$ cat src/rtl/fwd_hazard_unit.sv
// Operand forwarding, load-use bubble and memory-busy freeze control with a freeze watchdog.
// Selects and stalls are combinational; hang_err and counters (FWD_PERF_CNT_EN) are registered.
module fwd_hazard_unit #(
   parameter int NUM_SRC        = 2,
   parameter int NUM_FWD_STAGES = 2,
   parameter int FREEZE_TIMEOUT = 64,
   parameter int SELW           = $clog2(NUM_FWD_STAGES+1)
) (
   input  logic                        clk,
   input  logic                        reset_n,
   input  logic [NUM_SRC*3-1:0]        src_reg,
   input  logic [NUM_SRC-1:0]          src_used,
   input  logic [NUM_FWD_STAGES-1:0]   stage_regwrite,
   input  logic [NUM_FWD_STAGES*3-1:0] stage_destreg,
   input  logic                        ex_is_load,
   input  logic                        mem_busy,
   output logic [NUM_SRC*SELW-1:0]     fwd_sel,
   output logic                        stall_id,
   output logic                        bubble_ex,
   output logic                        freeze,
   output logic                        hang_err,
   output logic [15:0]                 lu_count,
   output logic [15:0]                 frz_count
);
   localparam int CNTW = ($clog2(FREEZE_TIMEOUT+1) > 8) ? $clog2(FREEZE_TIMEOUT+1) : 8;

   typedef enum logic [1:0] {ST_RUN, ST_BUBBLE, ST_FREEZE} state_t;

   state_t          state_q, state_d;
   logic            lu;
   logic [CNTW-1:0] freeze_cnt_q, freeze_cnt_d;
   logic            hang_err_q, hang_err_d;

   // Scan from the oldest stage down so the youngest matching producer wins.
   always_comb begin
      fwd_sel = '0;
      lu      = 1'b0;
      for (int i = 0; i < NUM_SRC; i++) begin
         for (int k = NUM_FWD_STAGES; k >= 1; k--) begin
            if (src_used[i] && stage_regwrite[k-1] &&
                stage_destreg[(k-1)*3 +: 3] == src_reg[i*3 +: 3])
               fwd_sel[i*SELW +: SELW] = SELW'(k);
         end
         if (src_used[i] && stage_regwrite[0] && ex_is_load &&
             stage_destreg[2:0] == src_reg[i*3 +: 3])
            lu = 1'b1;
      end
   end

   always_ff @(posedge clk) begin
      if (!reset_n) state_q <= ST_RUN;
      else          state_q <= state_d;
   end

   always_comb begin
      state_d = ST_RUN;
      case (state_q)
         ST_RUN, ST_BUBBLE, ST_FREEZE: begin
            if (mem_busy) state_d = ST_FREEZE;
            else if (lu)  state_d = ST_BUBBLE;
            else          state_d = ST_RUN;
         end
         default: state_d = ST_RUN;
      endcase
   end

   always_comb begin
      freeze    = mem_busy;
      stall_id  = lu && !mem_busy;
      bubble_ex = lu && !mem_busy;
   end

   always_comb begin
      if (!mem_busy)             freeze_cnt_d = '0;
      else if (&freeze_cnt_q)    freeze_cnt_d = freeze_cnt_q;
      else                       freeze_cnt_d = freeze_cnt_q + 1'b1;
      // Counter value T-1 during a busy cycle means this edge closes busy cycle T.
      hang_err_d = hang_err_q ||
                   (mem_busy && freeze_cnt_q >= CNTW'(FREEZE_TIMEOUT-1));
   end

   always_ff @(posedge clk) begin
      if (!reset_n) begin
         freeze_cnt_q <= '0;
         hang_err_q   <= 1'b0;
      end else begin
         freeze_cnt_q <= freeze_cnt_d;
         hang_err_q   <= hang_err_d;
      end
   end

   assign hang_err = hang_err_q;

`ifdef FWD_PERF_CNT_EN
   logic [15:0] lu_count_q, lu_count_d;
   logic [15:0] frz_count_q, frz_count_d;

   always_comb begin
      lu_count_d  = lu_count_q;
      frz_count_d = frz_count_q;
      if (bubble_ex && !(&lu_count_q))  lu_count_d  = lu_count_q + 16'd1;
      if (freeze && !(&frz_count_q))    frz_count_d = frz_count_q + 16'd1;
   end

   always_ff @(posedge clk) begin
      if (!reset_n) begin
         lu_count_q  <= '0;
         frz_count_q <= '0;
      end else begin
         lu_count_q  <= lu_count_d;
         frz_count_q <= frz_count_d;
      end
   end

   assign lu_count  = lu_count_q;
   assign frz_count = frz_count_q;
`else
   assign lu_count  = '0;
   assign frz_count = '0;
`endif
endmodule
$ cat config.mk
export PLATFORM = asap7
export DESIGN_NAME = fwd_hazard_unit
export DESIGN_NICKNAME = d
export VERILOG_FILES = /design/src/rtl/fwd_hazard_unit.sv
export SDC_FILE = /design/constraint.sdc
export NUM_CORES = 1
export LEC_CHECK = 0
export CORE_AREA = 1 1 5.9 6.1
export CORNER = TC
export CTS_BUF_LIST = BUFx16f_ASAP7_75t_R
export CTS_CLUSTER_SIZE = 8
export DETAILED_ROUTE_END_ITERATION = 10
export DIE_AREA = 0 0 6.9 7.1
export DONT_BUFFER_PORTS = 1
export HOLD_SLACK_MARGIN = 15.0
export PLACE_DENSITY = 0.72
export SKIP_LAST_GASP = 1
export SLEW_MARGIN = 30
export SYNTH_ARGS = -nofsm -noshare
export SYNTH_HDL_FRONTEND = slang
export SYNTH_SLANG_ARGS = --single-unit
$ cat constraint.sdc
# times in ps, capacitances in fF
create_clock -name clk -period 315 [get_ports clk]
set_clock_uncertainty 15 [all_clocks]
set_input_delay 15.75 -clock clk [delete_from_list [all_inputs] [get_ports clk]]
set_output_delay 15.75 -clock clk [all_outputs]
set_load 1 [all_outputs]
==> impl_metrics.json, run 1 <==
{
  "fp.dieH_um": 7.10,
  "worstPathArrival_ps": 259,
  "min_period_ps": 251,
  "start_util": 0.501,
  "place_area_um2": 11.6,
  "io_pins": 60,
  "cts_hold_buf": 6,
  "wl_m4_um": 33,
  "cts.clk_slew.worst_paths_ps": 8,
  "finalCritPeriodShare": 0.796,
  "path_max_fanout": 11,
  "cts_buffer_depth": 2,
  "highest_layer": "M5",
  "nets": 128,
  "pre_cts_ws_ps": 70.4,
  "wl_m2_um": 63,
  "row_count": 18,
  "yosysMostFrequentCell": "BUFx2",
  "clk_latency_ps": 35,
  "yosysWarnings": 1,
  "final_cell_area_um2": 13.1,
  "fin_tns_setup_ps": 0,
  "tightest_slew_ps": 96.5,
  "layout-drive-gt1-share": 0.336,
  "routed_wl_um": 215,
  "hold_violations": 0,
  "core-area_um2": 23.6,
  "drtPass1Iterations": 3,
  "drv_slew": 0,
  "area_delta_synth_final_pct": 10.5,
  "yosysSeqAreaShare": 0.222,
  "yosys_register_bits": 9,
  "yosysTopAreaCell": "DFFHQNx1",
  "status": "complete, no violations",
  "synthCells": 101,
  "cts-root-buf": "BUFx16f",
  "htreeDepth": 1,
  "timing.hold.ws_ps": 15.2,
  "fmax_mhz": 3990,
  "overflow": 0,
  "io_buffers": 0,
  "setup_ws_ps": 64.2,
  "ys.flop_type": "DFFHQNx1",
  "drc": 0,
  "grt_pass1_wl_um": 343,
  "route.m3.wl_um": 79,
  "maxSlewHeadroom": 0.698,
  "synth_cell_types": 21,
  "routed-via-count": 723,
  "yosys-top-cells-count": "34 x BUFx2, 9 x DFFHQNx1, 7 x XOR2x2",
  "grtUsageTotal": 0.0556,
  "cts-resized-gates": 0,
  "cap_violations": 0,
  "path_class": "reg2reg",
  "cts_tree": "done",
  "dpl.hpwl_um": 180,
  "cellPowerDensity_mw_per_mm2": 10400,
  "critPathLaunchType": "register",
  "routabilityCongestion": 0.505,
  "cts_setup_buffers": 0,
  "fp.dieW_um": 6.90,
  "diodes": 0,
  "yosysTopAreaCellShare": 0.222,
  "netlist_area_um2": 11.8,
  "p_leak_nw": 9.93,
  "worstPathRequired_ps": 323,
  "critPathCaptureType": "register",
  "postLayoutCoreUtil": 0.553,
  "grt_pass1_vias": 799,
  "rsz0062_at_grt": "no",
  "wire_per_inst_um": 1.50,
  "hp-class": "in2reg",
  "drt_iter0_markers": 18,
  "via_per_inst": 5.06,
  "avgSynthCellArea_um2": 0.117,
  "clock_sinks": 9,
  "cts_made_buffers": 3,
  "ir_worst_vdd_mv": 10.3,
  "synth_async_sr_flop_share": 0,
  "die_area_um2": 49.0,
  "setup_violations": 0,
  "synth_area_leaders": "DFFHQNx1 22%, BUFx2 21%, XOR2x2 9.5%",
  "ant_nets": 0,
  "grt_max_degree": 12
}
[critical path, stage by stage, from the launching register on]
cell and delay (ps):
DFFHQNx1 65, OR4x1 79, OR3x1 45, AOI21x1 14, BUFx2 20
[worst paths after layout]
check             cells after the start       startpoint  slack [ps]         endpoint
setup / recovery                      4  freeze_cnt_q[1]          64  freeze_cnt_q[7]
hold reg to reg                       2  freeze_cnt_q[5]          59  freeze_cnt_q[5]
hold / removal                        3         mem_busy          15  freeze_cnt_q[6]
setup reg to reg                      4  freeze_cnt_q[1]          64  freeze_cnt_q[7]
[final cells by class]
cell class              count  area (um^2)
flip-flops and latches      9         2.62
tie cells                  32         1.40
clock buffers               3        0.962
inverters                   4        0.175
fillers                   130         10.6
repair buffers              6        0.437
well taps                  36         1.05
multi-input cells          52         6.36
clock inverters             1       0.0583
[power by group]
group	internal, mW	switching [mW]	total [mW]
Combinational	0.00796	0.00665	0.0146
Clock	0.0665	0.0189	0.0854
Sequential	0.0348	0.000486	0.0353
Total	0.109	0.0261	0.135
[per-stage QoR]
| stage | total power, mW | instances |
|---|---|---|
| 6_report | 0.135 | 143 |
| 5_1_grt | 0.138 | 143 |
| 4_1_cts | 0.135 | 143 |
| 3_5_place_dp | 0.0490 | 133 |
| 3_3_place_gp | 0.0490 | 133 |
| 2_1_floorplan | 0.0552 | 132 |
[kinds of logic after synthesis]
group | Yosys count | synth area share
buffers and inverters | 39 | 0.237
and+or+nand+nor | 26 | 0.236
AOI/OAI and AO/OA | 13 | 0.126
xor gates and xnor gates | 13 | 0.176
DFF | 9 | 0.222
other | 1 | 0.00370
[routing by layer]
layer / up-vias / GRT usage
M1: 284 / -
M2: 327 / 0.0917
M3: 77 / 0.0893
M4: 35 / 0.0467
M5: 0 / 0.0544
M6: 0 / 0
M7: - / 0
[layout by cell type (no fill, tap or decap)]
cell type	n
AND5x2	2
XNOR2x2	6
OA211x2	5
OR3x1	2
DFFHQNx1	9
NOR2x1	5
OAI21x1	5
XOR2x2	7
OA21x2	1
AOI21x1	1
AND3x2	1
BUFx2	6
OR2x2	1
AND3x1	3
INVx1	4
TIELOx1	32
AO21x2	1
AND2x2	2
NAND2x1	4
OR4x1	6
BUFx16f	3
INVx2	1
[state kept, by name, summed over array words and instances (netlist names)]
| signal | cells |
|---|---|
| freeze_cnt_q | 8 |
| hang_err | 1 |
No activity file was read; power rests on OpenSTA's default activity.
==> run 2, diff against run 1 <==
ABC_AREA = 1   (was default)
CORE_AREA = 1 1 6.3 6.5   (was 1 1 5.9 6.1)
DIE_AREA = 0 0 7.3 7.5   (was 0 0 6.9 7.1)
PLACE_DENSITY = 0.71   (was 0.72)
clock period = 240 ps   (was 315 ps; I/O delays follow)
==> run 2 against run 1 <==
Effect of this change: clock-buffer cell count did not move; global-route usage fell by 0.25 points; maximum frequency up 17%; final area up 17%.
==> impl_metrics.json, run 2 <==
{
  "io_pins": 60,
  "cts_tree": "done",
  "htreeDepth": 1,
  "layout_common_cells": "32 x TIELOx1, 13 x NOR2x1, 13 x NAND2x1",
  "io_buffers": 0,
  "yosys-top-cells-count": "34 x BUFx2, 13 x NAND2x1, 13 x NOR2x1",
  "p_leak_nw": 11.2,
  "synthCells": 124,
  "cts_setup_buffers": 0,
  "drtPass1Iterations": 2,
  "setup_violations": 0,
  "cts.clk_slew.worst_paths_ps": 8,
  "fin_tns_setup_ps": 0,
  "worst-path-buf-inv": 2,
  "cts_made_buffers": 3,
  "yosysSeqAreaShare": 0.190,
  "synth-xor-area-share": 0.140,
  "maxSlewHeadroom": 0.838,
  "worstRegToRegCells": 6,
  "final_cell_area_um2": 15.3,
  "synth_cell_types": 21,
  "core-area_um2": 28.3,
  "ant_nets": 0,
  "dp_cells": 161,
  "wl_m2_um": 44,
  "worstPathRequired_ps": 256,
  "fp.dieW_um": 7.30,
  "power_frac_clock": 0.612,
  "synth_area_leaders": "DFFHQNx1 19%, BUFx2 18%, NAND2x1 8.3%",
  "power_frac_comb": 0.131,
  "cap_violations": 0,
  "cpPeakStageDelay_ps": 68,
  "critPathCaptureType": "register",
  "hp-class": "in2reg",
  "cts_buffer_depth": 2,
  "row_count": 20,
  "switching_share": 0.210,
  "ys.flop_type": "DFFHQNx1",
  "fp.dieH_um": 7.50,
  "fillers": 152,
  "avgSynthCellArea_um2": 0.111,
  "crit_family": "simple AND/OR/NAND/NOR gates",
  "route.m3.wl_um": 98,
  "synth_async_sr_flop_share": 0,
  "routed_wl_um": 211,
  "synth_comb_area_leader": "simple AND/OR/NAND/NOR gates",
  "clk_latency_ps": 35,
  "nets": 153,
  "finalCritPeriodShare": 0.891,
  "via_per_inst": 4.60,
  "critPathLaunchType": "register",
  "layout-drive-gt1-share": 0.295,
  "clock_sinks": 9,
  "netlist_area_um2": 13.8,
  "min_path_cells": 5,
  "yosysMostFrequentCell": "BUFx2",
  "place_area_um2": 13.8,
  "worstPathCellList": "NOR2x2, NAND3x2, INVx4, NAND2x2, AOI21x1, BUFx2",
  "drt_iter0_markers": 2,
  "wl_m4_um": 30,
  "grt_pass1_wl_um": 351,
  "status": "complete, no violations",
  "synth-adder-area-share": 0,
  "yosys_register_bits": 9,
  "cellPowerDensity_mw_per_mm2": 11800,
  "internal_power_uw": 143,
  "area_delta_synth_final_pct": 11.3,
  "path_max_fanout": 5,
  "start_util": 0.487,
  "grtUsageTotal": 0.0531,
  "final_common_cell": "TIELOx1",
  "diodes": 0,
  "stdcell_count": 172,
  "seq_power_share": 0.257,
  "tightest_slew_ps": 51.8,
  "routed-via-count": 791,
  "path_class": "reg2reg",
  "drv_slew": 0,
  "synth-compound-area-share": 0.0910,
  "regMostFlops": "freeze_cnt_q",
  "drc": 0,
  "critical_path.slowest_cell": "DFFHQNx1",
  "die_area_um2": 54.8,
  "ir_worst_vdd_mv": 9.45,
  "timing.hold.ws_ps": 18.0,
  "hold_violations": 0,
  "largest_reg_flops": 8,
  "cts_hold_buf": 7,
  "routabilityCongestion": 0.513,
  "yosysWarnings": 1,
  "yosysTopAreaCell": "DFFHQNx1",
  "dpl.hpwl_um": 183,
  "wire_per_inst_um": 1.23,
  "synthSimpleGateAreaFrac": 0.344,
  "grt_pass1_vias": 904,
  "cts-root-buf": "BUFx16f",
  "cts-resized-gates": 0,
  "rsz0062_at_grt": "no",
  "grt_max_degree": 6,
  "yosysTopAreaCellShare": 0.190,
  "power.switching_uw": 38.1,
  "worstPathArrival_ps": 230,
  "cp_num_cells": 6,
  "overflow": 0,
  "min_period_ps": 214,
  "fmax_mhz": 4680
}
-- run 2: final cells by class --
| class | count | area [um^2] | area share |
|---|---|---|---|
| Timing Repair Buffer | 7 | 0.510 | 0.0333 |
| Tap cell | 40 | 1.17 | 0.0760 |
| Multi-Input combinational cell | 66 | 7.92 | 0.516 |
| Tie cell | 32 | 1.40 | 0.0913 |
| Clock inverter | 1 | 0.0437 | 0.00285 |
| Inverter | 14 | 0.714 | 0.0466 |
| Clock buffer | 3 | 0.962 | 0.0627 |
| Sequential cell | 9 | 2.62 | 0.171 |
-- run 2: final timing paths --
path / from / to / slack [ps]
setup / recovery: freeze_cnt_q[0] / freeze_cnt_q[3] / 26
hold / removal: mem_busy / freeze_cnt_q[5] / 18
setup reg to reg: freeze_cnt_q[0] / freeze_cnt_q[3] / 26
hold reg to reg: freeze_cnt_q[5] / freeze_cnt_q[5] / 60
-- run 2: cell families after synthesis --
| kind of cell | Yosys count |
|---|---|
| buffers and inverters | 48 |
| AND/OR/NAND/NOR | 43 |
| XOR/XNOR | 12 |
| AO/OA/AOI/OAI | 11 |
| flip-flops | 9 |
| other | 1 |
-- run 2: power by group through the flow --
stage	logic, mW	clock network (mW)	registers, mW
floorplan	0.0298	0	0.0472
global route	0.0252	0.115	0.0465
finish	0.0238	0.111	0.0465
detailed placement	0.0218	0	0.0473
CTS	0.0235	0.112	0.0465
global placement	0.0217	0	0.0473
-- run 2: routing by layer --
| metal | vias to the layer above | track usage | part of all wire |
|---|---|---|---|
| M1 | 323 | - | - |
| M2 | 351 | 0.0645 | 0.21 |
| M3 | 70 | 0.0994 | 0.46 |
| M4 | 47 | 0.0396 | 0.14 |
| M5 | 0 | 0.0624 | 0.18 |
| M6 | 0 | 0 | 0 |
| M7 | - | 0 | 0 |
-- run 2: stage by stage --
step                utilization  total power [mW]  setup slack, ps
finish                    0.542             0.181             26.3
CTS                       0.542             0.182             26.7
detailed placement        0.489            0.0691             37.2
global placement          0.489            0.0689             40.5
floorplan                     -            0.0770             43.4
global route              0.542             0.186             16.5
-- run 2: worst reg2reg max path, stage by stage, from the launching register on --
cell	delay [ps]
DFFHQNx1	68
NOR2x2	28
NAND3x2	26
INVx4	15
NAND2x2	22
AOI21x1	15
BUFx2	21
==> run 3, diff against run 2 <==
--- a/config.mk
+++ b/config.mk
@@ -8,3 +8,3 @@
 export ABC_AREA = 1
-export CORE_AREA = 1 1 6.3 6.5
+export CORE_AREA = 1 1 5.9 6.1
 export CORNER = TC
@@ -13,6 +13,7 @@
 export DETAILED_ROUTE_END_ITERATION = 10
-export DIE_AREA = 0 0 7.3 7.5
+export DIE_AREA = 0 0 6.9 7.1
 export DONT_BUFFER_PORTS = 1
 export HOLD_SLACK_MARGIN = 15.0
-export PLACE_DENSITY = 0.71
+export MAX_ROUTING_LAYER = M5
+export PLACE_DENSITY = 0.81
 export SKIP_LAST_GASP = 1
==> constraint.sdc (replaced) <==
# times in ps, capacitances in fF
create_clock -name clk -period 240 [get_ports clk]
set_clock_uncertainty 15 [all_clocks]
set_input_delay 48 -clock clk [delete_from_list [all_inputs] [get_ports clk]]
set_output_delay 48 -clock clk [all_outputs]
set_load 1 [all_outputs]
==> run 3 against run 2 <==
Effect of this change: clock-buffer cell count did not move; sequential share of layout area rose by 0.55 points; final area fell by 3.1%; critical endpoint is now fwd_sel[3]; critical path depth rose by 1; largest cell class unchanged; worst hold slack improved by 14 ps; first-iteration DRC count rose to 7.0 times the previous value; die area fell by 11%; power fell by 0.76%; core utilization rose by 8.7 points.
==> impl_metrics.json, run 3 (same netlist as run 2, synthesis figures left out) <==
{
  "nets": 148,
  "path_class": "in2out",
  "htreeDepth": 1,
  "power_frac_clock": 0.611,
  "final_common_cell": "TIELOx1",
  "maxSlewHeadroom": 0.840,
  "fillers": 136,
  "via_per_inst": 4.83,
  "wire_per_inst_um": 1.41,
  "setup_violations": 0,
  "cts_setup_buffers": 0,
  "grt_pass1_vias": 875,
  "die_area_um2": 49.0,
  "layout-drive-gt1-share": 0.268,
  "hp-class": "in2reg",
  "fp.dieH_um": 7.10,
  "largest_reg_flops": 8,
  "area_delta_synth_final_pct": 7.83,
  "tightest_slew_ps": 51.3,
  "drtPass1Iterations": 2,
  "fin_tns_setup_ps": 0,
  "drv_slew": 0,
  "seq_power_share": 0.259,
  "power.switching_uw": 37.1,
  "drc": 0,
  "crit_top_cell": "NAND2x1",
  "fmax_mhz": 4800,
  "p_leak_nw": 10.6,
  "wl_m4_um": 26,
  "cellPowerDensity_mw_per_mm2": 12100,
  "layout_common_cells": "32 x TIELOx1, 13 x NOR2x1, 13 x NAND2x1",
  "cts_made_buffers": 3,
  "ant_nets": 0,
  "rsz0062_at_grt": "no",
  "regMostFlops": "freeze_cnt_q",
  "critPathCaptureType": "primary output",
  "grt_max_degree": 7,
  "diodes": 0,
  "drt_iter0_markers": 14,
  "cpPeakStageDelay_ps": 22,
  "ir_worst_vdd_mv": 7.57,
  "worstPathCellList": "INVx1, NAND2x1, NAND2x1, NOR2x1, NAND2x1, INVx3, NOR2x2",
  "cap_violations": 0,
  "power_frac_comb": 0.130,
  "routed_wl_um": 230,
  "overflow": 0,
  "path_max_fanout": 2,
  "wl_m2_um": 58,
  "grt_pass1_wl_um": 368,
  "cts-root-buf": "BUFx16f",
  "cts_buffer_depth": 2,
  "min_period_ps": 208,
  "core-area_um2": 23.6,
  "io_buffers": 0,
  "route.m3.wl_um": 111,
  "grtUsageTotal": 0.0786,
  "worstPathArrival_ps": 145,
  "dpl.hpwl_um": 205,
  "start_util": 0.583,
  "worstPathRequired_ps": 177,
  "critical_path.slowest_cell": "NAND2x1",
  "clk_latency_ps": 34,
  "routabilityCongestion": 0.591,
  "cts-resized-gates": 0,
  "routed-via-count": 787,
  "cts.clk_slew.worst_paths_ps": 7,
  "switching_share": 0.207,
  "min_path_cells": 3,
  "worstRegToRegCells": 4,
  "status": "complete, no violations",
  "io_pins": 60,
  "cts_hold_buf": 2,
  "pre_cts_ws_ps": 31.0,
  "hold_violations": 0,
  "internal_power_uw": 143,
  "cts_tree": "done",
  "setup_ws_ps": 31.5,
  "finalCritPeriodShare": 0.869,
  "critPathLaunchType": "primary input",
  "fp.dieW_um": 6.90,
  "clock_sinks": 9,
  "row_count": 18
}
run 3: cell types whose count changed in the layout (fill, tap and decap cells not counted), sizes merged:
| cell | previous run | this run |
|---|---|---|
| BUF | 10 | 5 |
run 3: through the flow:
step | hold slack (ps) | cells | total power, mW | utilization | instance area, um^2
2_1_floorplan | 41.0 | 155 | 0.0770 | - | 15.1
4_1_cts | 31.6 | 163 | 0.180 | 0.629 | 14.9
5_1_grt | 32.4 | 163 | 0.185 | 0.629 | 14.9
6_report | 32.2 | 163 | 0.180 | 0.629 | 14.9
3_3_place_gp | 42.1 | 157 | 0.0690 | 0.580 | 13.7
3_5_place_dp | 42.4 | 157 | 0.0692 | 0.580 | 13.7
run 3: final timing paths:
check | from | endpoint | slack, ps
setup / recovery | src_reg[3] | fwd_sel[3] | 32
hold / removal | reset_n | hang_err | 32
setup reg to reg | freeze_cnt_q[0] | freeze_cnt_q[4] | 40
hold reg to reg | hang_err | hang_err | 58
run 3: layout make-up:
cell class	instances	area, um^2	share of cell area
Clock inverter	1	0.0437	0.00294
Sequential cell	9	2.62	0.177
Clock buffer	3	0.962	0.0648
Timing Repair Buffer	2	0.146	0.00981
Multi-Input combinational cell	66	7.92	0.533
Inverter	14	0.714	0.0481
Tap cell	36	1.05	0.0707
Tie cell	32	1.40	0.0942
run 3: layer usage:
| layer | share of wire | global-route usage |
|---|---|---|
| M2 | 0.25 | 0.0833 |
| M3 | 0.48 | 0.123 |
| M4 | 0.11 | 0.0442 |
| M5 | 0.14 | 0.0492 |
| M6 | 0 | - |
| M7 | 0 | - |
run 3: worst max-delay path, delay by kind of cell:
family,cells,cell delay [ps]
buf+inv,2,26
simple gates,5,71
run 3: power by group through the flow:
stage	registers (mW)	clock network, mW	logic (mW)
6_report	0.0465	0.110	0.0234
5_1_grt	0.0465	0.114	0.0246
4_1_cts	0.0465	0.110	0.0230
3_5_place_dp	0.0473	0	0.0219
3_3_place_gp	0.0473	0	0.0218
2_1_floorplan	0.0472	0	0.0298
